This design was run with a modified .lib file in place of the original IHP SG13G2 PDK's. Gate delays, capacitances and power were changed (see the excerpt below), so these are not the results of the original IHP SG13G2. The PDK's .lef, .gds and wire RC files are unchanged.

**config.mk**
```make
export PLATFORM = ihp-sg13g2
export DESIGN_NAME = qpsk_frame_rx
export DESIGN_NICKNAME = d
export VERILOG_FILES = /design/src/rtl/qpsk_rx_pkg.sv /design/src/rtl/qpsk_slicer.sv /design/src/rtl/qpsk_frame_rx.sv
export SDC_FILE = /design/constraint.sdc
export NUM_CORES = 1
export LEC_CHECK = 0
export BUFFER_PORTS_ARGS = -buffer_cell sg13g2_buf_2
export CAP_MARGIN = 10
export CORE_ASPECT_RATIO = 1.2
export CORE_MARGIN = 22
export CORE_UTILIZATION = 50
export CTS_CLUSTER_DIAMETER = 60
export DETAILED_ROUTE_END_ITERATION = 7
export LIB_FILES = /design/modified/sg13g2_stdcell_typ_1p20V_25C.lib
export PLACE_DENSITY = 0.72
export SLEW_MARGIN = 20
export SYNTH_ARGS = -nofsm -noshare
export SYNTH_HDL_FRONTEND = slang
export SYNTH_SLANG_ARGS = --single-unit
```
**constraint.sdc**
```tcl
create_clock -name clk -period 2 [get_ports clk]
set_clock_uncertainty 0.2 [all_clocks]
set_input_delay 0.2 -clock clk [delete_from_list [all_inputs] [get_ports clk]]
set_output_delay 0.2 -clock clk [all_outputs]
set_load 0.02 [all_outputs]
```
**src/rtl/qpsk_rx_pkg.sv**
```systemverilog
// Shared types and constants for the QPSK frame receiver.
package qpsk_rx_pkg;

  // Receiver lock state: searching for header, inside header run, decoding data.
  typedef enum logic [1:0] {
    HUNT = 2'd0,
    HEAD = 2'd1,
    DATA = 2'd2
  } rx_state_t;

  // Sliced bit values of a header symbol (I positive, Q negative).
  localparam logic HDR_IBIT = 1'b1;
  localparam logic HDR_QBIT = 1'b0;

  // Each symbol carries 2 bits, so four symbols make one byte.
  localparam int SYM_PER_BYTE = 4;

endpackage

```
**src/rtl/qpsk_slicer.sv**
```systemverilog
// Combinational hard slicer: sign decisions, header detect and weak detect.
module qpsk_slicer
  import qpsk_rx_pkg::*;
#(
  parameter int WEAK_TH = 2
) (
  input  logic [3:0] i_i,
  input  logic [3:0] i_q,
  output logic       o_ibit,
  output logic       o_qbit,
  output logic       o_is_header,
  output logic       o_is_weak
);

  logic [4:0] w_i_ext;
  logic [4:0] w_q_ext;
  logic [4:0] w_i_abs;
  logic [4:0] w_q_abs;

  // Magnitudes are taken in 5 bits so that -8 becomes +8 rather than wrapping.
  always_comb begin
    w_i_ext     = {i_i[3], i_i};
    w_q_ext     = {i_q[3], i_q};
    w_i_abs     = i_i[3] ? (5'd0 - w_i_ext) : w_i_ext;
    w_q_abs     = i_q[3] ? (5'd0 - w_q_ext) : w_q_ext;
    o_ibit      = ~i_i[3];
    o_qbit      = ~i_q[3];
    o_is_header = (o_ibit == HDR_IBIT) && (o_qbit == HDR_QBIT);
    o_is_weak   = (w_i_abs < 5'(WEAK_TH)) || (w_q_abs < 5'(WEAK_TH));
  end

endmodule

```
**src/rtl/qpsk_frame_rx.sv**
```systemverilog
// QPSK frame receiver: header lock, byte packing and per-frame weak-symbol count.
// Valid/ready contract: there is no ready; byte_valid is a one-cycle pulse and the
// consumer must take byte_out in that cycle. rx_en=0 freezes all state.
module qpsk_frame_rx
  import qpsk_rx_pkg::*;
#(
  parameter int HEAD_LEN    = 5,
  parameter int PRE_MIN     = 3,
  parameter int FRAME_BYTES = 8,
  parameter int WEAK_TH     = 2
) (
  input  logic                                   clk,
  input  logic                                   reset,
  input  logic                                   rx_en,
  input  logic [3:0]                             I_in,
  input  logic [3:0]                             Q_in,
  output logic [7:0]                             byte_out,
  output logic                                   byte_valid,
  output logic                                   frame_done,
  output logic [$clog2(FRAME_BYTES*4+1)-1:0]     weak_count,
  output logic                                   locked
);

  localparam int WEAK_W = $clog2(FRAME_BYTES * SYM_PER_BYTE + 1);
  localparam int RUN_W  = $clog2(HEAD_LEN + 1);
  localparam int SYM_W  = $clog2(SYM_PER_BYTE);
  localparam int BYTE_W = (FRAME_BYTES > 1) ? $clog2(FRAME_BYTES) : 1;

  localparam logic [RUN_W-1:0]  PRE_MIN_C   = RUN_W'(PRE_MIN);
  localparam logic [RUN_W-1:0]  HEAD_LEN_C  = RUN_W'(HEAD_LEN);
  localparam logic [SYM_W-1:0]  SYM_LAST_C  = SYM_W'(SYM_PER_BYTE - 1);
  localparam logic [BYTE_W-1:0] BYTE_LAST_C = BYTE_W'(FRAME_BYTES - 1);

  rx_state_t         r_state;
  rx_state_t         w_state_nxt;
  logic [RUN_W-1:0]  r_run;
  logic [RUN_W-1:0]  w_run_nxt;
  logic [RUN_W-1:0]  w_run_inc;
  logic [SYM_W-1:0]  r_sym;
  logic [BYTE_W-1:0] r_byte;
  logic [5:0]        r_shift;
  logic [7:0]        w_shift_nxt;
  logic [WEAK_W-1:0] r_acc;
  logic [WEAK_W-1:0] w_acc_nxt;
  logic [7:0]        r_byte_out;
  logic              r_byte_valid;
  logic              r_frame_done;
  logic [WEAK_W-1:0] r_weak_count;

  logic w_ibit;
  logic w_qbit;
  logic w_is_hdr;
  logic w_is_weak;
  logic w_take_data;
  logic w_byte_end;
  logic w_frame_end;

  qpsk_slicer #(
    .WEAK_TH(WEAK_TH)
  ) u_slicer (
    .i_i        (I_in),
    .i_q        (Q_in),
    .o_ibit     (w_ibit),
    .o_qbit     (w_qbit),
    .o_is_header(w_is_hdr),
    .o_is_weak  (w_is_weak)
  );

  assign w_run_inc   = r_run + RUN_W'(1);
  assign w_byte_end  = (r_sym == SYM_LAST_C);
  assign w_frame_end = (r_byte == BYTE_LAST_C);
  assign w_shift_nxt = {r_shift, w_ibit, w_qbit};
  assign w_acc_nxt   = r_acc + WEAK_W'(w_is_weak);

  // Next-state logic; w_take_data marks a sample that is decoded as a data symbol.
  // A non-header symbol that ends a short header is itself data symbol 0.
  always_comb begin
    w_state_nxt = r_state;
    w_run_nxt   = r_run;
    w_take_data = 1'b0;
    if (rx_en) begin
      case (r_state)
        HUNT: begin
          if (w_is_hdr) begin
            w_run_nxt = w_run_inc;
            if (w_run_inc == PRE_MIN_C) w_state_nxt = HEAD;
          end else begin
            w_run_nxt = '0;
          end
        end
        HEAD: begin
          if (w_is_hdr) begin
            if (w_run_inc == HEAD_LEN_C) begin
              w_state_nxt = DATA;
              w_run_nxt   = '0;
            end else begin
              w_run_nxt = w_run_inc;
            end
          end else begin
            w_state_nxt = DATA;
            w_run_nxt   = '0;
            w_take_data = 1'b1;
          end
        end
        DATA: begin
          w_take_data = 1'b1;
          if (w_byte_end && w_frame_end) w_state_nxt = HUNT;
        end
        default: begin
          w_state_nxt = HUNT;
          w_run_nxt   = '0;
        end
      endcase
    end
  end

  // State register and header run counter.
  always_ff @(posedge clk) begin
    if (reset) begin
      r_state <= HUNT;
      r_run   <= '0;
    end else begin
      r_state <= w_state_nxt;
      r_run   <= w_run_nxt;
    end
  end

  // Data path: shift symbols into bytes, count weak symbols, emit byte/frame pulses.
  always_ff @(posedge clk) begin
    if (reset) begin
      r_sym        <= '0;
      r_byte       <= '0;
      r_shift      <= '0;
      r_acc        <= '0;
      r_byte_out   <= '0;
      r_byte_valid <= 1'b0;
      r_frame_done <= 1'b0;
      r_weak_count <= '0;
    end else begin
      r_byte_valid <= 1'b0;
      r_frame_done <= 1'b0;
      if (w_take_data) begin
        r_shift <= w_shift_nxt[5:0];
        r_sym   <= r_sym + SYM_W'(1);
        r_acc   <= w_acc_nxt;
        if (w_byte_end) begin
          r_byte_out   <= w_shift_nxt;
          r_byte_valid <= 1'b1;
          if (w_frame_end) begin
            r_byte       <= '0;
            r_frame_done <= 1'b1;
            r_weak_count <= w_acc_nxt;
            r_acc        <= '0;
          end else begin
            r_byte <= r_byte + BYTE_W'(1);
          end
        end
      end
    end
  end

  assign byte_out   = r_byte_out;
  assign byte_valid = r_byte_valid;
  assign frame_done = r_frame_done;
  assign weak_count = r_weak_count;
  assign locked     = (r_state != HUNT);

endmodule

```
**ihp-sg13g2_excerpts/config.mk**
```make
# Some lines of ihp-sg13g2/config.mk
# A value set with ?= is a default, which the design's own settings replace.
export DONT_USE_CELLS += \
sg13g2_lgcp_1 \
sg13g2_sighold \
sg13g2_slgcp_1 \
sg13g2_dfrbp_2
export CORE_MARGIN ?= 17.5
export PLACE_DENSITY ?= 0.65
export MIN_ROUTING_LAYER    ?= Metal2
export MAX_ROUTING_LAYER    ?= Metal5
```
**ihp-sg13g2_excerpts/tech.lef**
```lef
# Some lines of ihp-sg13g2/lef/sg13g2_tech.lef
LAYER Metal1
  TYPE ROUTING ;
  DIRECTION HORIZONTAL ;
  PITCH 0.42 ;
  WIDTH 0.16 ;
END Metal1
LAYER Metal2
  TYPE ROUTING ;
  DIRECTION VERTICAL ;
  PITCH 0.48 ;
  WIDTH 0.20 ;
END Metal2
LAYER Metal3
  TYPE ROUTING ;
  DIRECTION HORIZONTAL ;
  PITCH 0.42 ;
  WIDTH 0.20 ;
END Metal3
LAYER Metal4
  TYPE ROUTING ;
  DIRECTION VERTICAL ;
  PITCH 0.48 ;
  WIDTH 0.20 ;
END Metal4
LAYER Metal5
  TYPE ROUTING ;
  DIRECTION HORIZONTAL ;
  PITCH 0.42 ;
  WIDTH 0.20 ;
END Metal5
# Some lines of ihp-sg13g2/lef/sg13g2_stdcell.lef
SITE CoreSite
  CLASS CORE ;
  SIZE 0.48 BY 3.78 ;
END CoreSite
```
**ihp-sg13g2_excerpts/setRC.tcl**
```tcl
# Some lines of ihp-sg13g2/setRC.tcl
# Resistance in kohm and capacitance in pF, per um of wire. Final timing uses extracted values instead.
set_layer_rc -layer Metal2 -resistance 2.53519E-03 -capacitance 1.69121E-04
set_layer_rc -layer Metal3 -resistance 1.54329E-03 -capacitance 1.82832E-04
set_layer_rc -layer Metal4 -resistance 6.31424E-04 -capacitance 1.66454E-04
set_layer_rc -layer Metal5 -resistance 6.84051E-04 -capacitance 8.57431E-05
set_wire_rc -signal -resistance 2.07259E-03 -capacitance 1.73072E-04
set_wire_rc -clock -resistance 2.48603E-03 -capacitance 1.44812E-04
```
**ihp-sg13g2_excerpts/modified/cells.lib**
```liberty
/* Modified .lib (not the original IHP SG13G2 values) */
/* Excerpt of the modified library that the flow read. Cells: for some kinds of gate, the type with
   the most instances after synthesis (run 1). Some cells of the worst setup path after synthesis
   (run 1) are included. Some of that path's arcs have their delay table, with only the index points
   near the path's slews and loads. The other tables are samples, cut to their first index points.
   Other cells, attributes and tables are omitted. */
/* /design/modified/sg13g2_stdcell_typ_1p20V_25C.lib (modified) */
library (sg13g2_stdcell_typ_1p20V_25C) {
  delay_model : table_lookup;
  capacitive_load_unit (1,pf);
  leakage_power_unit : "1pW";
  time_unit : "1ns";
  voltage_unit : "1V";
  input_threshold_pct_fall : 50;
  input_threshold_pct_rise : 50;
  nom_voltage : 1.2;
  output_threshold_pct_fall : 50;
  output_threshold_pct_rise : 50;
  slew_lower_threshold_pct_fall : 20;
  slew_lower_threshold_pct_rise : 20;
  slew_upper_threshold_pct_fall : 80;
  slew_upper_threshold_pct_rise : 80;
  power_lut_template (POWER_7x7ds1) {
    variable_1 : input_transition_time;
    variable_2 : total_output_net_capacitance;
  }
  lu_table_template (TIMING_DELAY_7x7ds1) {
    variable_1 : input_net_transition;
    variable_2 : total_output_net_capacitance;
  }
  power_lut_template (passive_POWER_7x1ds1) {
    variable_1 : input_transition_time;
  }
  cell (sg13g2_a21oi_1) {
    area : 9.072;
    cell_leakage_power : 233.533;
    pin (Y) {
      direction : "output";
      function : "!((A1*A2)+B1)";
      timing () {
        related_pin : "A2";
        timing_sense : negative_unate;
        timing_type : combinational;
        cell_rise (TIMING_DELAY_7x7ds1) {
          index_1 ("0.0186, 0.0966, 0.174");
          index_2 ("0.001, 0.0234");
          values ( \
            "0.0560444, 0.19018", \
            "0.084787, 0.22403", \
            "0.102139, 0.252426" \
          );
        }
      }
      internal_power () {
        related_pin : "B1";
        rise_power (POWER_7x7ds1) {
          index_1 ("0.0186, 0.0966");
          index_2 ("0.001, 0.0234");
          values ( \
            "0.00238116, 0.00285625", \
            "0.00231805, 0.00259201" \
          );
        }
      }
    }
    pin (A1) {
      direction : "input";
      capacitance : 0.00295364;
      rise_capacitance : 0.0029262;
      fall_capacitance : 0.00298108;
    }
    pin (A2) {
      direction : "input";
      capacitance : 0.0029885;
      rise_capacitance : 0.0030339;
      fall_capacitance : 0.0029431;
    }
    pin (B1) {
      direction : "input";
      capacitance : 0.00282072;
      rise_capacitance : 0.00288982;
      fall_capacitance : 0.00275163;
    }
  }
  cell (sg13g2_and2_1) {
    area : 9.072;
    cell_leakage_power : 200.911;
    pin (X) {
      direction : "output";
      function : "(A*B)";
      timing () {
        related_pin : "A";
        timing_sense : positive_unate;
        timing_type : combinational;
        cell_rise (TIMING_DELAY_7x7ds1) {
          index_1 ("0.0186, 0.0966");
          index_2 ("0.001, 0.0234, 0.039");
          values ( \
            "0.0377896, 0.0769967, 0.101907", \
            "0.0561377, 0.0958996, 0.120767" \
          );
        }
      }
      internal_power () {
        related_pin : "B";
        rise_power (POWER_7x7ds1) {
          index_1 ("0.0186, 0.0966");
          index_2 ("0.001, 0.0234");
          values ( \
            "0.00731058, 0.00768711", \
            "0.00707993, 0.00741699" \
          );
        }
      }
    }
    pin (A) {
      direction : "input";
      capacitance : 0.00366129;
      rise_capacitance : 0.00366389;
      fall_capacitance : 0.00365867;
    }
    pin (B) {
      direction : "input";
      capacitance : 0.00365201;
      rise_capacitance : 0.00372888;
      fall_capacitance : 0.00357515;
    }
  }
  cell (sg13g2_buf_1) {
    area : 7.2576;
    cell_leakage_power : 162.166;
    pin (X) {
      direction : "output";
      function : "A";
    }
    pin (A) {
      direction : "input";
      capacitance : 0.00305558;
      rise_capacitance : 0.00309519;
      fall_capacitance : 0.00301597;
    }
  }
  cell (sg13g2_buf_2) {
    area : 9.072;
    pin (X) {
      direction : "output";
      function : "A";
      timing () {
        related_pin : "A";
        timing_sense : positive_unate;
        timing_type : combinational;
        cell_rise (TIMING_DELAY_7x7ds1) {
          index_1 ("0.0186, 0.0966, 0.174, 0.3294");
          index_2 ("0.001, 0.0468");
          values ( \
            "0.0330803, 0.0744592", \
            "0.05517, 0.0971866", \
            "0.0694625, 0.112353", \
            "0.0901473, 0.135533" \
          );
        }
      }
    }
    pin (A) {
      direction : "input";
      capacitance : 0.003536;
      rise_capacitance : 0.00359505;
      fall_capacitance : 0.00347695;
    }
  }
  cell (sg13g2_dfrbpq_1) {
    area : 48.9888;
    cell_leakage_power : 597.304;
    pin (Q) {
      direction : "output";
      function : "IQ";
      timing () {
        related_pin : "CLK";
        timing_sense : non_unate;
        timing_type : rising_edge;
        cell_rise (TIMING_DELAY_7x7ds1) {
          index_1 ("0.0186, 0.0966");
          index_2 ("0.001, 0.0234");
          values ( \
            "0.103166, 0.146227", \
            "0.127963, 0.171403" \
          );
        }
      }
    }
    pin (CLK) {
      direction : "input";
      capacitance : 0.00279738;
      rise_capacitance : 0.00299904;
      fall_capacitance : 0.0025621;
      internal_power () {
        rise_power (passive_POWER_7x1ds1) {
          index_1 ("0.0186, 0.0966, 0.174");
          values ( \
            "0.00905838, 0.00874161, 0.00876326" \
          );
        }
      }
    }
    pin (D) {
      direction : "input";
      capacitance : 0.00143382;
      rise_capacitance : 0.00142363;
      fall_capacitance : 0.00144402;
    }
    pin (RESET_B) {
      direction : "input";
      capacitance : 0.00513753;
      rise_capacitance : 0.00514756;
      fall_capacitance : 0.00512916;
    }
    ff (IQ,IQN) {
      clear : "RESET_B'";
      clocked_on : "CLK";
      next_state : "D";
    }
  }
  cell (sg13g2_inv_1) {
    area : 5.4432;
    cell_leakage_power : 119.076;
    pin (Y) {
      direction : "output";
      function : "!(A)";
      timing () {
        related_pin : "A";
        timing_sense : negative_unate;
        timing_type : combinational;
        cell_rise (TIMING_DELAY_7x7ds1) {
          index_1 ("0.0186, 0.0966, 0.174");
          index_2 ("0.001, 0.0234, 0.039");
          values ( \
            "0.0203591, 0.0840479, 0.126856", \
            "0.0394351, 0.126105, 0.170619", \
            "0.0489647, 0.15942, 0.209125" \
          );
        }
      }
    }
    pin (A) {
      direction : "input";
      capacitance : 0.00306817;
      rise_capacitance : 0.00312354;
      fall_capacitance : 0.00301281;
    }
  }
  cell (sg13g2_mux2_1) {
    area : 18.144;
    cell_leakage_power : 463.117;
    pin (X) {
      direction : "output";
      function : "(!S*A0)+(S*A1)";
      timing () {
        related_pin : "A0";
        timing_sense : positive_unate;
        timing_type : combinational;
        cell_rise (TIMING_DELAY_7x7ds1) {
          index_1 ("0.0186, 0.0966, 0.174");
          index_2 ("0.001, 0.0234, 0.039");
          values ( \
            "0.049768, 0.0942547, 0.122218", \
            "0.0721395, 0.116836, 0.14486", \
            "0.0873632, 0.132622, 0.160736" \
          );
        }
      }
    }
    pin (A0) {
      direction : "input";
      capacitance : 0.00328105;
      rise_capacitance : 0.00333115;
      fall_capacitance : 0.00323093;
    }
    pin (A1) {
      direction : "input";
      capacitance : 0.00340384;
      rise_capacitance : 0.00345374;
      fall_capacitance : 0.00335394;
    }
    pin (S) {
      direction : "input";
      capacitance : 0.00595937;
      rise_capacitance : 0.00601398;
      fall_capacitance : 0.00590476;
    }
  }
  cell (sg13g2_nand2_1) {
    area : 7.2576;
    cell_leakage_power : 186.865;
    pin (Y) {
      direction : "output";
      function : "!(A*B)";
    }
    pin (A) {
      direction : "input";
      capacitance : 0.00308795;
      rise_capacitance : 0.00313257;
      fall_capacitance : 0.00304332;
    }
    pin (B) {
      direction : "input";
      capacitance : 0.00318659;
      rise_capacitance : 0.00331275;
      fall_capacitance : 0.00306041;
    }
  }
  cell (sg13g2_nand2_2) {
    area : 10.8864;
    pin (Y) {
      direction : "output";
      function : "!(A*B)";
      timing () {
        related_pin : "B";
        timing_sense : negative_unate;
        timing_type : combinational;
        cell_fall (TIMING_DELAY_7x7ds1) {
          index_1 ("0.0186, 0.0966, 0.174");
          index_2 ("0.001, 0.0468");
          values ( \
            "0.027838, 0.110544", \
            "0.0476051, 0.141227", \
            "0.0587028, 0.167413" \
          );
        }
      }
    }
    pin (A) {
      direction : "input";
      capacitance : 0.00598303;
      rise_capacitance : 0.00608212;
      fall_capacitance : 0.00588396;
    }
    pin (B) {
      direction : "input";
      capacitance : 0.00611305;
      rise_capacitance : 0.00636897;
      fall_capacitance : 0.00585713;
    }
  }
  cell (sg13g2_nor2_1) {
    area : 7.2576;
    cell_leakage_power : 132.678;
    pin (Y) {
      direction : "output";
      function : "!(A+B)";
    }
    pin (A) {
      direction : "input";
      capacitance : 0.00386166;
      rise_capacitance : 0.00382547;
      fall_capacitance : 0.00389786;
    }
    pin (B) {
      direction : "input";
      capacitance : 0.00370721;
      rise_capacitance : 0.00380082;
      fall_capacitance : 0.00361358;
    }
  }
  cell (sg13g2_nor2b_1) {
    area : 9.072;
    pin (Y) {
      direction : "output";
      function : "!(A+!B_N)";
      timing () {
        related_pin : "B_N";
        timing_sense : positive_unate;
        timing_type : combinational;
        cell_fall (TIMING_DELAY_7x7ds1) {
          index_1 ("0.0186, 0.0966");
          index_2 ("0.001, 0.0234");
          values ( \
            "0.0394822, 0.0756557", \
            "0.0618569, 0.0988216" \
          );
        }
      }
    }
    pin (A) {
      direction : "input";
      capacitance : 0.00371282;
      rise_capacitance : 0.00380667;
      fall_capacitance : 0.00361897;
    }
    pin (B_N) {
      direction : "input";
      capacitance : 0.00287773;
      rise_capacitance : 0.00291609;
      fall_capacitance : 0.00283939;
    }
  }
  cell (sg13g2_o21ai_1) {
    area : 9.072;
    cell_leakage_power : 277.342;
    pin (Y) {
      direction : "output";
      function : "!((A1+A2)*B1)";
      timing () {
        related_pin : "A1";
        timing_sense : negative_unate;
        timing_type : combinational;
        cell_rise (TIMING_DELAY_7x7ds1) {
          index_1 ("0.0186, 0.0966");
          index_2 ("0.001, 0.0234");
          values ( \
            "0.0688467, 0.230336", \
            "0.0982087, 0.263713" \
          );
        }
      }
    }
    pin (A1) {
      direction : "input";
      capacitance : 0.00495618;
      rise_capacitance : 0.00509234;
      fall_capacitance : 0.00482001;
    }
    pin (A2) {
      direction : "input";
      capacitance : 0.00491068;
      rise_capacitance : 0.00518548;
      fall_capacitance : 0.00463588;
    }
    pin (B1) {
      direction : "input";
      capacitance : 0.00471816;
      rise_capacitance : 0.00485044;
      fall_capacitance : 0.00458587;
    }
  }
  cell (sg13g2_or3_1) {
    area : 12.7008;
    cell_leakage_power : 164.596;
    pin (X) {
      direction : "output";
      function : "(A+B+C)";
    }
    pin (A) {
      direction : "input";
      capacitance : 0.00274988;
      rise_capacitance : 0.0027611;
      fall_capacitance : 0.00273868;
    }
    pin (B) {
      direction : "input";
      capacitance : 0.00267929;
      rise_capacitance : 0.00271824;
      fall_capacitance : 0.00264033;
    }
    pin (C) {
      direction : "input";
      capacitance : 0.00254726;
      rise_capacitance : 0.00264935;
      fall_capacitance : 0.00244519;
    }
  }
  cell (sg13g2_or4_1) {
    area : 14.5152;
    pin (X) {
      direction : "output";
      function : "(A+B+C+D)";
      timing () {
        related_pin : "B";
        timing_sense : positive_unate;
        timing_type : combinational;
        cell_fall (TIMING_DELAY_7x7ds1) {
          index_1 ("0.0186, 0.0966");
          index_2 ("0.001, 0.0234");
          values ( \
            "0.135994, 0.201193", \
            "0.155888, 0.221206" \
          );
        }
      }
    }
    pin (A) {
      direction : "input";
      capacitance : 0.00274312;
      rise_capacitance : 0.00275708;
      fall_capacitance : 0.00272916;
    }
    pin (B) {
      direction : "input";
      capacitance : 0.00264698;
      rise_capacitance : 0.00268419;
      fall_capacitance : 0.00260978;
    }
    pin (C) {
      direction : "input";
      capacitance : 0.00261225;
      rise_capacitance : 0.00266629;
      fall_capacitance : 0.00255823;
    }
    pin (D) {
      direction : "input";
      capacitance : 0.00252523;
      rise_capacitance : 0.00263576;
      fall_capacitance : 0.00241469;
    }
  }
  cell (sg13g2_tiehi) {
    area : 7.2576;
    cell_leakage_power : 92.3251;
    pin (L_HI) {
      direction : "output";
      function : "1";
    }
  }
  cell (sg13g2_xnor2_1) {
    area : 14.5152;
    cell_leakage_power : 290.203;
    pin (Y) {
      direction : "output";
      function : "!(A^B)";
      timing () {
        related_pin : "A";
        timing_sense : non_unate;
        timing_type : combinational;
        cell_rise (TIMING_DELAY_7x7ds1) {
          index_1 ("0.0186, 0.0966");
          index_2 ("0.001, 0.0234, 0.039");
          values ( \
            "0.0310058, 0.106257, 0.157518", \
            "0.0467045, 0.124592, 0.176061" \
          );
        }
      }
    }
    pin (A) {
      direction : "input";
      capacitance : 0.00781429;
      rise_capacitance : 0.00786042;
      fall_capacitance : 0.00776815;
    }
    pin (B) {
      direction : "input";
      capacitance : 0.00707275;
      rise_capacitance : 0.00710236;
      fall_capacitance : 0.00704314;
    }
  }
}
```
Results with the modified .lib:
**Cells and area after synthesis (run 1), for the excerpt's cell types**

Instances and area:

| cell type | count | area (um^2) |
|---|---|---|
| dfrbpq_1 | 38 | 1,861.6 |
| a21oi_1 | 20 | 181.4 |
| and2_1 | 18 | 163.3 |
| nor2_1 | 18 | 130.6 |
| o21ai_1 | 14 | 127.0 |
| nand2_1 | 12 | 87.1 |
| xnor2_1 | 10 | 145.2 |
| inv_1 | 9 | 49.0 |
| mux2_1 | 8 | 145.2 |
| buf_1 | 5 | 36.3 |
| or3_1 | 4 | 50.8 |
| buf_2 | 3 | 27.2 |
| nor2b_1 | 2 | 18.1 |
| or4_1 | 1 | 14.5 |
| nand2_2 | 1 | 10.9 |
| tiehi | 1 | 7.3 |
| types not in the excerpt (13) | 41 | 448.1 |
| all cells | 205 | 3,503.6 |

**Cell delays on the worst setup path before layout (run 1)**

OpenSTA, ideal clock, no wires.

- Path type: input -> register
- Input arrival: 0.2000 ns

Arc by arc:

| cell type | pins | edge in and out | slew at the input (ns) | output load (pF) | arc delay (ns) | arrival at the output (ns) |
|---|---|---|---|---|---|---|
| nor2b_1 | B_N -> Y | fall -> fall | 0.0000 | 0.0048 | 0.0403 | 0.2403 |
| o21ai_1 | A1 -> Y | fall -> rise | 0.0192 | 0.0102 | 0.1358 | 0.3761 |
| buf_2 | A -> X | rise -> rise | 0.1418 | 0.0370 | 0.0970 | 0.4731 |
| nand2_2 | B -> Y | rise -> fall | 0.0514 | 0.0245 | 0.0809 | 0.5540 |
| or4_1 | B -> X | fall -> fall | 0.0705 | 0.0029 | 0.1549 | 0.7089 |
| a21oi_1 | A2 -> Y | fall -> rise | 0.0315 | 0.0014 | 0.0633 | 0.7722 |

- Arrival time: 0.7722 ns
- Required time: 1.7178 ns
- Slack: 0.9455 ns

Results with the modified .lib:
==> results of run 1 <==
kinds of logic after synthesis:
family | Yosys count | synth area share
other cells | 1 | 0.00207
buf+inv | 17 | 0.0321
compound gates | 37 | 0.0989
flops | 38 | 0.531
simple gates | 92 | 0.244
mux | 8 | 0.0414
xor+xnor | 12 | 0.0497
per-stage QoR:
| step | power, mW | util | cells | hold slack (ps) |
|---|---|---|---|---|
| after floorplan | 0.887 | - | 242 | -1.10 |
| after global placement | 0.906 | 0.583 | 272 | 2.38 |
| after detailed placement | 0.906 | 0.583 | 272 | 4.53 |
| after CTS | 1.30 | 0.604 | 283 | 9.18 |
| after global routing | 1.33 | 0.604 | 283 | 20.5 |
| final | 1.29 | 0.604 | 283 | 5.87 |
worst paths after layout:
path | endpoint | cells after the start | slack [ps]
setup / recovery | r_byte[2]$_SDFFE_PP0P_ | 7 | 710
hold / removal | weak_count[2]$_SDFFE_PP0P_ | 2 | 6
setup reg to reg | r_byte[2]$_SDFFE_PP0P_ | 7 | 710
hold reg to reg | weak_count[2]$_SDFFE_PP0P_ | 2 | 6
Yosys cell counts, drive strengths merged:
cell | count | share of area
dfrbpq | 38 | 0.53
nor2 | 18 | 0.037
and3 | 5 | 0.018
inv | 9 | 0.014
a21oi | 21 | 0.056
nor2b | 2 | 0.0052
nor3 | 6 | 0.016
or3 | 4 | 0.015
a22oi | 1 | 0.0031
xnor2 | 10 | 0.041
xor2 | 2 | 0.0083
and2 | 18 | 0.047
buf | 8 | 0.018
or4 | 1 | 0.0041
nand2 | 13 | 0.028
nand3 | 6 | 0.016
nand2b | 5 | 0.015
tiehi | 1 | 0.0021
mux2 | 8 | 0.041
o21ai | 14 | 0.036
a21o | 1 | 0.0036
and4 | 2 | 0.0083
nand4 | 9 | 0.028
or2 | 2 | 0.0052
nand3b | 1 | 0.0036
metal layers:
| layer | global-route usage | part of all wire | up-vias |
|---|---|---|---|
| Metal5 | 0 | 0 | - |
| Metal4 | 0 | 0.012 | 0 |
| Metal3 | 0.0783 | 0.41 | 18 |
| Metal2 | 0.142 | 0.57 | 646 |
| Metal1 | - | - | 848 |
layout make-up:
type,count,area (µm²),area share
clock buffers,11,145,0.0347
inverters,9,49.0,0.0117
multi-input cells,149,1520,0.364
flip-flops and latches,38,1860,0.446
tie cells,38,276,0.0660
repair buffers,38,325,0.0777
state kept, by name (all words and copies together), names as in the netlist:
name,count
r_run,3
frame_done,1
r_sym,2
byte_out,8
byte_valid,1
r_acc,6
r_state,2
weak_count,6
r_byte,3
r_shift,6
power by group:
group | switching (mW) | internal, mW | total (mW)
sequential | 0.00203 | 0.847 | 0.849
combinational | 0.0364 | 0.0160 | 0.0525
clock | 0.178 | 0.211 | 0.389
total | 0.217 | 1.07 | 1.29
worst reg2reg max path: stages, from the launching register on:
cell	delay, ps
dfrbpq_1	150
nand2b_2	110
o21ai_1	90
buf_1	90
nand3_1	230
buf_1	140
or3_1	120
a21oi_1	70
==> metrics.txt, run 1 <==
starting density of the core=0.506; PD cells=just over 300 mW/mm²; CTS Sinks=38; clock latency on the worst-skew pair=around 130 ps; clock root cell=buf_4; max-fanout violation count=0; global route total overflow=0; RSZ-0062 raised after global routing=no; worst path cell trace=nand2b_2 > o21ai_1 > buf_1 > nand3_1 > buf_1 > or3_1 > a21oi_1; # resized after CTS=0; Worst Path Buf+Inv=2; DRC=0; Iter 0 DRT Violations=48; Routed WL=about 5800 µm; worst setup margin=~700 ps; final HPWL from detailed placement=around 4500 µm; Hold Buf Count CTS=0; Max Slew Vio Count=0; fill count=approximately 400; maximum vdd drop=2.82 mV; Port Buffers=27; Seq/Total Area, Yosys=0.531; worst slew margin relative to its limit=0.892; detail-routed net length per standard cell=20.5 µm; final instance area=about 0.0042 mm²; CP Data Arrival Time=between 1000 and 1500 ps; Seq cells post-synth=38; I/O Pins=28; tapcell count=0; Core Footprint=just under 0.007 mm²; Die X-Extent=about 120 µm; antenna cells=0; Cell Area, Synth=0.00350 mm²; post-synth cell types=29; initial antenna violation count=0; YS warnings=1; Final Cycle Share=0.645; Syn-to-layout area delta=19.3%; number of global-route vias before repair=between 1500 and 2000; synthesized instance count=205; Setup Fix Bufs, Post-CTS=0; final hold violations=0; DRT antenna net count=0; Post-Place Worst Slack=about 640 ps; Via density=around 5.3; first-pass GRT wire length=approximately 9200 µm; WP data required=1850 ps; kind of critical path=reg2reg; commonest cells after routing, fill and taps aside=dfrbpq_1 (38), tiehi (38), buf_2 (27); CTS buffer count=9; crit path max fanout=8; setup TNS=0 ps; final setup violation count=0; Clock Path Buffers=2; Tmin final=approximately 1300 ps; Metal3 wire len=roughly 2400 µm; hold_sp=weak_count[2]$_SDFFE_PP0P_; reg2reg start=r_state[1]$_SDFFE_PP0P_; WL Metal2=3330 µm; CTS tree=built; number of max-cap violations=0; htree depth=3; vias post-DR=1512; leakage power=290 nW; die height=around 140 µm; CP max-delay cell=nand3_1; CP Launch Type=flip-flop; status=completed; crit-path max cell delay=roughly 230 ps; crit end category=flip-flop; Overall Global Routing Usage=0.0529; Metal4 WL=between 60 and 70 µm; Final Net Count=~290; clk slew on worst S/H paths=20 ps; most used cell along the critical path=buf_1; Worst-Margin Slew=roughly 270 ps; RePlAce Congestion=0.517; largest net degree at the start of global routing=9; Area after DPL=0.00403 mm²; syn_area_per_cell=17.1 µm²; Peak Freq=0.775 GHz; share of layout cells above drive strength 1=0.138; delay-heaviest family, CP=simple AND/OR/NAND/NOR gates; HP Class=reg2reg; CP Launch Point=r_state[1]$_SDFFE_PP0P_; # rows=24; Pre-antenna DRT Iters=4; die area=0.0163 mm²
Note: power is estimated with default switching activity, not from simulation.
==> inputs of run 2 (changes only) <==
==> constraint.sdc (replaced) <==
create_clock -name clk -period 1.29 [get_ports clk]
set_clock_uncertainty 0.2 [all_clocks]
set_input_delay 0.129 -clock clk [delete_from_list [all_inputs] [get_ports clk]]
set_output_delay 0.129 -clock clk [all_outputs]
set_load 0.02 [all_outputs]
Results with the modified .lib:
==> run 2 against run 1 <==
Via count increased by 2.3%. Sequential power increased by 55%. Clock power increased by 55%. Largest power group unchanged. Cell area increased by 2.0%. Critical endpoint is now r_acc[5]$_SDFFE_PP0P_. Sequential share of layout area decreased by 0.89 points. Flip-flop and latch count unchanged. Combinational power increased by 73%. Hold slack improved by 2.2 ps. Non-clock buffer count increased by 8. First-iteration DRC count increased by 15%. Largest cell class unchanged. Die area unchanged.
==> metrics.txt, run 2 (synthesis gave the netlist of run 1 again) <==
detail-routed net length per standard cell=20.4 µm (-0.40%); CTS tree=built; FF-to-FF setup slack=130 ps (-580 ps); sequential power share=0.655 (-0.003); I/O Pins=28 (unchanged); maximum vdd drop=3.01 mV (+6.6%); Sequential Area=0.00186 mm² (unchanged); Switching Share=0.168 (+0.000349); Metal2 usage=0.148 (+0.00600); Worst Path Buf+Inv=3 (+1); Syn-to-layout area delta=21.7%; vias post-DR=1547 (+2.3%); Critical Path End=r_acc[5]$_SDFFE_PP0P_; first-pass GRT wire length=9340 µm (+1.6%); crit end category=flip-flop; Iter 0 DRT Violations=55 (+15%); die area=0.0163 mm² (unchanged); fill count=404 (+3.6%); Die X-Extent=120 µm (unchanged); Post-Place Worst Slack=144 ps (-501 ps); crit-path max cell delay=210 ps (-20 ps); clk slew on worst S/H paths=20 ps (about the same); Sw Pwr=0.338 mW (+56%); Core Footprint=0.00692 mm² (unchanged); CP max-delay cell=dlygate4sd3_1; RePlAce Congestion=0.515 (-0.37%); Gate power share=0.045 (+0.004); Max Slew Vio Count=0 (unchanged); RSZ-0062 raised after global routing=no; worst slew margin relative to its limit=0.919 (+0.0271); antenna cells=0 (unchanged); setup TNS=0 ps (unchanged); Port Buffers=27 (unchanged); clock root cell=buf_4; starting density of the core=0.506 (unchanged); Tmin final=about 1200 ps; # rows=24 (unchanged); HP Class=reg2reg; status=completed; CP Launch Type=input pin; area of the multi-input gates=0.00152 mm² (unchanged); max reg flops=8 (unchanged); delay-heaviest family, CP=buffers and inverters; CTS buffer count=9 (unchanged); WP data required=1140 ps (-710 ps); htree depth=3 (unchanged); DRC=0 (unchanged); GR Util Metal4=0.00330 (+0.00330); final HPWL from detailed placement=4600 µm (+1.3%); Peak Freq=between 0.8 and 0.9 GHz; most used cell along the critical path=o21ai_1; reg2reg start=r_state[1]$_SDFFE_PP0P_; DRT antenna net count=0 (unchanged); Routed WL=5930 µm (+2.4%); Final Net Count=302 (+2.7%); Final Cycle Share=0.944; busiest layer in global routing=Metal2; clock latency on the worst-skew pair=130 ps (about the same); global route total overflow=0 (unchanged); Clock power frac=0.300 (about the same); number of global-route vias before repair=1570 (-0.13%); Clock Path Buffers=2 (unchanged); crit path max fanout=6 (-2); initial antenna violation count=0 (unchanged); share of layout cells above drive strength 1=0.134 (-0.00379); PD cells=472 mW/mm² (+53%); Pre-antenna DRT Iters=4 (unchanged); Via density=5.32 (-0.50%); die height=136 µm (unchanged); R2R Path End=r_acc[5]$_SDFFE_PP0P_; Overall Global Routing Usage=0.0538 (+0.000835); tapcell count=0 (unchanged); CTS Sinks=38 (unchanged); CP Data Arrival Time=1070 ps (-70 ps); Setup Fix Bufs, Post-CTS=0 (unchanged); worst path cell trace=dlygate4sd3_1 > buf_2 > nor2b_1 > o21ai_1 > buf_1 > nand4_1 > o21ai_1 > a21oi_1; CP Launch Point=Q_in[3]; number of max-cap violations=0 (unchanged); global-route Metal3 utilization=0.0743 (-0.00402); final setup violation count=0 (unchanged); worst r2r path cells=6 (-1); Stages on worst setup path=8 (+1); P_int=1.67 mW (+56%); final hold violations=0 (unchanged); WHS=8.07 ps (+2.20 ps); leakage power=278 nW (-4.3%); # resized after CTS=0 (unchanged); kind of critical path=in2reg; largest net degree at the start of global routing=9 (unchanged); commonest cells after routing, fill and taps aside=dfrbpq_1 (38), tiehi (38), buf_2 (27); max-fanout violation count=0 (unchanged); worst setup margin=71.6 ps (-638 ps); Worst-Margin Slew=204 ps (-67.9 ps)
run 2: cell types whose count changed in the layout (fill, tap and decap cells not counted):
cell           change
buf_1              +5
dlygate4sd3_1      +3
run 2: power groups by stage:
stage | sequential [mW] | clock, mW | combinational [mW]
after detailed placement | 1.33 | 0 | 0.0817
final | 1.32 | 0.603 | 0.0906
after global routing | 1.32 | 0.660 | 0.100
after global placement | 1.33 | 0 | 0.0815
after CTS | 1.32 | 0.621 | 0.0887
after floorplan | 1.33 | 0 | 0.0494
run 2: metal layers:
layer / wire (µm) / vias to the layer above
Metal4: 82 / 0
Metal3: 2380 / 12
Metal1: - / 868
Metal5: 0 / -
Metal2: 3470 / 667
run 2: repair_timing:
action                     4_1_cts  5_1_grt
hold buffers                     3        0
setup endpoints to repair        0        0
hold endpoints to repair         5        0
run 2: area by class of cell:
| class | instances | area share |
|---|---|---|
| sequential | 38 | 0.437 |
| multi-input combinational | 149 | 0.357 |
| timing repair buffer | 46 | 0.0962 |
| tie | 38 | 0.0647 |
| clock buffer | 11 | 0.0340 |
| inverter | 9 | 0.0115 |
run 2: worst min-delay path, delay by kind of cell, from the launching register on:
kind	cells	cell delay [ps]
DFF	1	120
and+or+nand+nor	2	60
run 2: stage by stage:
stage | instance area (µm²) | power, mW | util | instances
floorplan | 3770 | 1.37 | - | 242
detailed placement | 4070 | 1.41 | 0.588 | 277
finish | 4260 | 2.01 | 0.616 | 291
global route | 4260 | 2.08 | 0.616 | 291
global placement | 4070 | 1.41 | 0.588 | 277
CTS | 4260 | 2.03 | 0.616 | 291
run 2: how the worst min path moves through the flow:
stage | from | end | slack [ps] | depth (start not counted)
global route | rx_en | r_acc[4]$_SDFFE_PP0P_ | 20 | 4
global placement | weak_count[2]$_SDFFE_PP0P_ | weak_count[2]$_SDFFE_PP0P_ | -0.4 | 2
CTS | weak_count[1]$_SDFFE_PP0P_ | weak_count[1]$_SDFFE_PP0P_ | 10 | 2
detailed placement | r_sym[1]$_SDFFE_PP0P_ | r_sym[1]$_SDFFE_PP0P_ | 5 | 2
floorplan | reset | byte_valid$_SDFF_PP0_ | -30 | 1
finish | weak_count[1]$_SDFFE_PP0P_ | weak_count[1]$_SDFFE_PP0P_ | 8 | 2
==> inputs of run 3 (changes only) <==
==> constraint.sdc (replaced) <==
create_clock -name clk -period 1.2 [get_ports clk]
set_clock_uncertainty 0.2 [all_clocks]
set_input_delay 0.12 -clock clk [delete_from_list [all_inputs] [get_ports clk]]
set_output_delay 0.12 -clock clk [all_outputs]
set_load 0.02 [all_outputs]
Results with the modified .lib:
==> run 3 against run 2 <==
Sequential power up 7%. Cell area is 1.2% higher. Cell count increased by 1.7%. Via count grew 1.3%. Hold slack worse by 1.8 ps. Largest cell class unchanged. Flip-flop and latch count stayed put. Setup slack worse by 22 ps. Die area unchanged.
==> metrics.txt, run 3 (synthesis gave the netlist of run 1 again) <==
Final Power=2.17 mW (+7.7%); post-placement cell count=279 (+0.72%); CP max-delay cell=dlygate4sd3_1; crit end category=flip-flop; RePlAce Congestion=0.514 (-0.23%); Metal3 wire len=2380 µm (-0.17%); reg2reg start=r_state[1]$_SDFFE_PP0P_; HP Class=reg2reg; Post-Layout Cell Count=296 (+1.7%); worst r2r path cells=7 (+1); CTS buffer count=9 (unchanged); Syn-to-layout area delta=23.1%; Port Buffers=27 (unchanged); worst path cell trace=dlygate4sd3_1 > buf_2 > nor2b_1 > o21ai_1 > buf_1 > buf_1 > and4_1 > o21ai_1 > a21oi_1; status=completed; Pre-antenna DRT Iters=4 (unchanged); R2R Path End=weak_count[5]$_SDFFE_PP0P_; max reg flops=8 (unchanged); CTS tree=built; delay-heaviest family, CP=buffers and inverters; I/O Pins=28 (unchanged); starting density of the core=0.506 (unchanged); Worst Hold Path Cells=2 (unchanged); antenna cells=0 (unchanged); Final Net Count=307 (+1.7%); Clock Path Buffers=2 (unchanged); WL Metal2=3390 µm (-2.2%); clock root cell=buf_4; Max Slew Vio Count=0 (unchanged); max-fanout violation count=0 (unchanged); worst setup margin=49.9 ps (-21.8 ps); clock latency on the worst-skew pair=130 ps (about the same); DRT antenna net count=0 (unchanged); hold_sp=weak_count[1]$_SDFFE_PP0P_; DRC=0 (unchanged); Post-Place Worst Slack=59.8 ps (-83.9 ps); Via density=5.29 (-0.42%); tapcell count=0 (unchanged); Final Cycle Share=0.958; first-pass GRT wire length=9380 µm (+0.46%); Worst Path Buf+Inv=4 (+1); final HPWL from detailed placement=4670 µm (+1.5%); detail-routed net length per standard cell=20.1 µm (-1.4%); PD cells=502 mW/mm² (+6.5%); setup TNS=0 ps (unchanged); share of layout cells above drive strength 1=0.142 (+0.00787); final hold violations=0 (unchanged); Worst-Margin Slew=168 ps (-36.1 ps); final instance area=0.00431 mm² (+1.2%); Die X-Extent=120 µm (unchanged); crit path max fanout=7 (+1); Overall Global Routing Usage=0.0532 (-0.000514); commonest cells after routing, fill and taps aside=dfrbpq_1 (38), tiehi (38), buf_2 (30); vias post-DR=1567 (+1.3%); CP Launch Point=I_in[3]; global route total overflow=0 (unchanged); largest net degree at the start of global routing=9 (unchanged); clk slew on worst S/H paths=20 ps (about the same); leakage power=279 nW (+0.55%); Peak Freq=just under 0.9 GHz; Metal4 WL=152 µm (+85%); WHS Endpoint=weak_count[1]$_SDFFE_PP0P_; CP Data Arrival Time=990 ps (-80 ps); initial antenna violation count=0 (unchanged); htree depth=3 (unchanged); number of global-route vias before repair=1573 (+0.19%); # rows=24 (unchanged); FF-to-FF setup slack=80 ps (-50 ps); crit-path max cell delay=210 ps (about the same); kind of critical path=in2reg; Iter 0 DRT Violations=92 (+67%); final setup violation count=0 (unchanged); Routed WL=5950 µm (+0.30%); RSZ-0062 raised after global routing=no; CTS Sinks=38 (unchanged); Core Footprint=0.00692 mm² (unchanged); WP data required=1040 ps (-100 ps); die area=0.0163 mm² (unchanged); die height=136 µm (unchanged); Area after DPL=0.00409 mm² (+0.45%); Tmin final=1150 ps; worst slew margin relative to its limit=0.933 (+0.0144); CP Launch Type=input pin; maximum vdd drop=8.24 mV (+170%); number of max-cap violations=0 (unchanged)
-- run 3: cell types whose count changed in the layout (fill, tap and decap cells not counted) --
| cell | before | now |
|---|---|---|
| dlygate4sd3_1 | 3 | 4 |
| buf_2 | 27 | 30 |
| buf_1 | 18 | 19 |
-- run 3: worst max path at each step --
stage	slack (ps)	depth (start not counted)	to
floorplan	160	6	r_acc[0]$_SDFFE_PP0P_
global placement	90	7	r_acc[0]$_SDFFE_PP0P_
detailed placement	60	7	r_acc[0]$_SDFFE_PP0P_
CTS	20	9	r_acc[0]$_SDFFE_PP0P_
global route	8	7	weak_count[5]$_SDFFE_PP0P_
finish	50	9	weak_count[5]$_SDFFE_PP0P_
-- run 3: cell type report --
cell class | instances | area, µm²
fillers | 386 | 2610
tie cells | 38 | 276
inverters | 9 | 49.0
multi-input cells | 149 | 1520
flip-flops and latches | 38 | 1860
clock buffers | 11 | 145
repair buffers | 51 | 461
-- run 3: worst register-to-register path, stage by stage (launching register included) --
cell and delay [ps]:
dfrbpq_1 150, nand2b_2 110, o21ai_1 90, buf_1 90, buf_1 80, and4_1 150
o21ai_1 80, a21oi_1 80
-- run 3: power by group --
part | switching [mW] | internal [mW]
clock | 0.298 | 0.351
sequential | 0.00304 | 1.41
combinational | 0.0634 | 0.0386
-- run 3: per-layer routing --
metal | GRT usage | share of wire | vias up
Metal1 | - | - | 877
Metal2 | 0.147 | 0.57 | 651
Metal3 | 0.0759 | 0.40 | 36
Metal4 | 0 | 0.026 | 3
Metal5 | 0 | 0.0052 | -
-- run 3: what timing repair did --
item / in CTS / in global routing
setup buffers: 0 / 2
hold buffers: 4 / 0
setup endpoints to repair: 0 / 3
resized for setup: 0 / 1
endpoints found under the hold margin: 8 / 0
-- run 3: stage by stage --
step | util | hold slack [ps]
2_1_floorplan | - | -37.3
3_3_place_gp | 0.590 | 0.788
3_5_place_dp | 0.590 | 5.96
4_1_cts | 0.621 | 10.3
5_1_grt | 0.623 | 21.3
6_report | 0.623 | 6.29
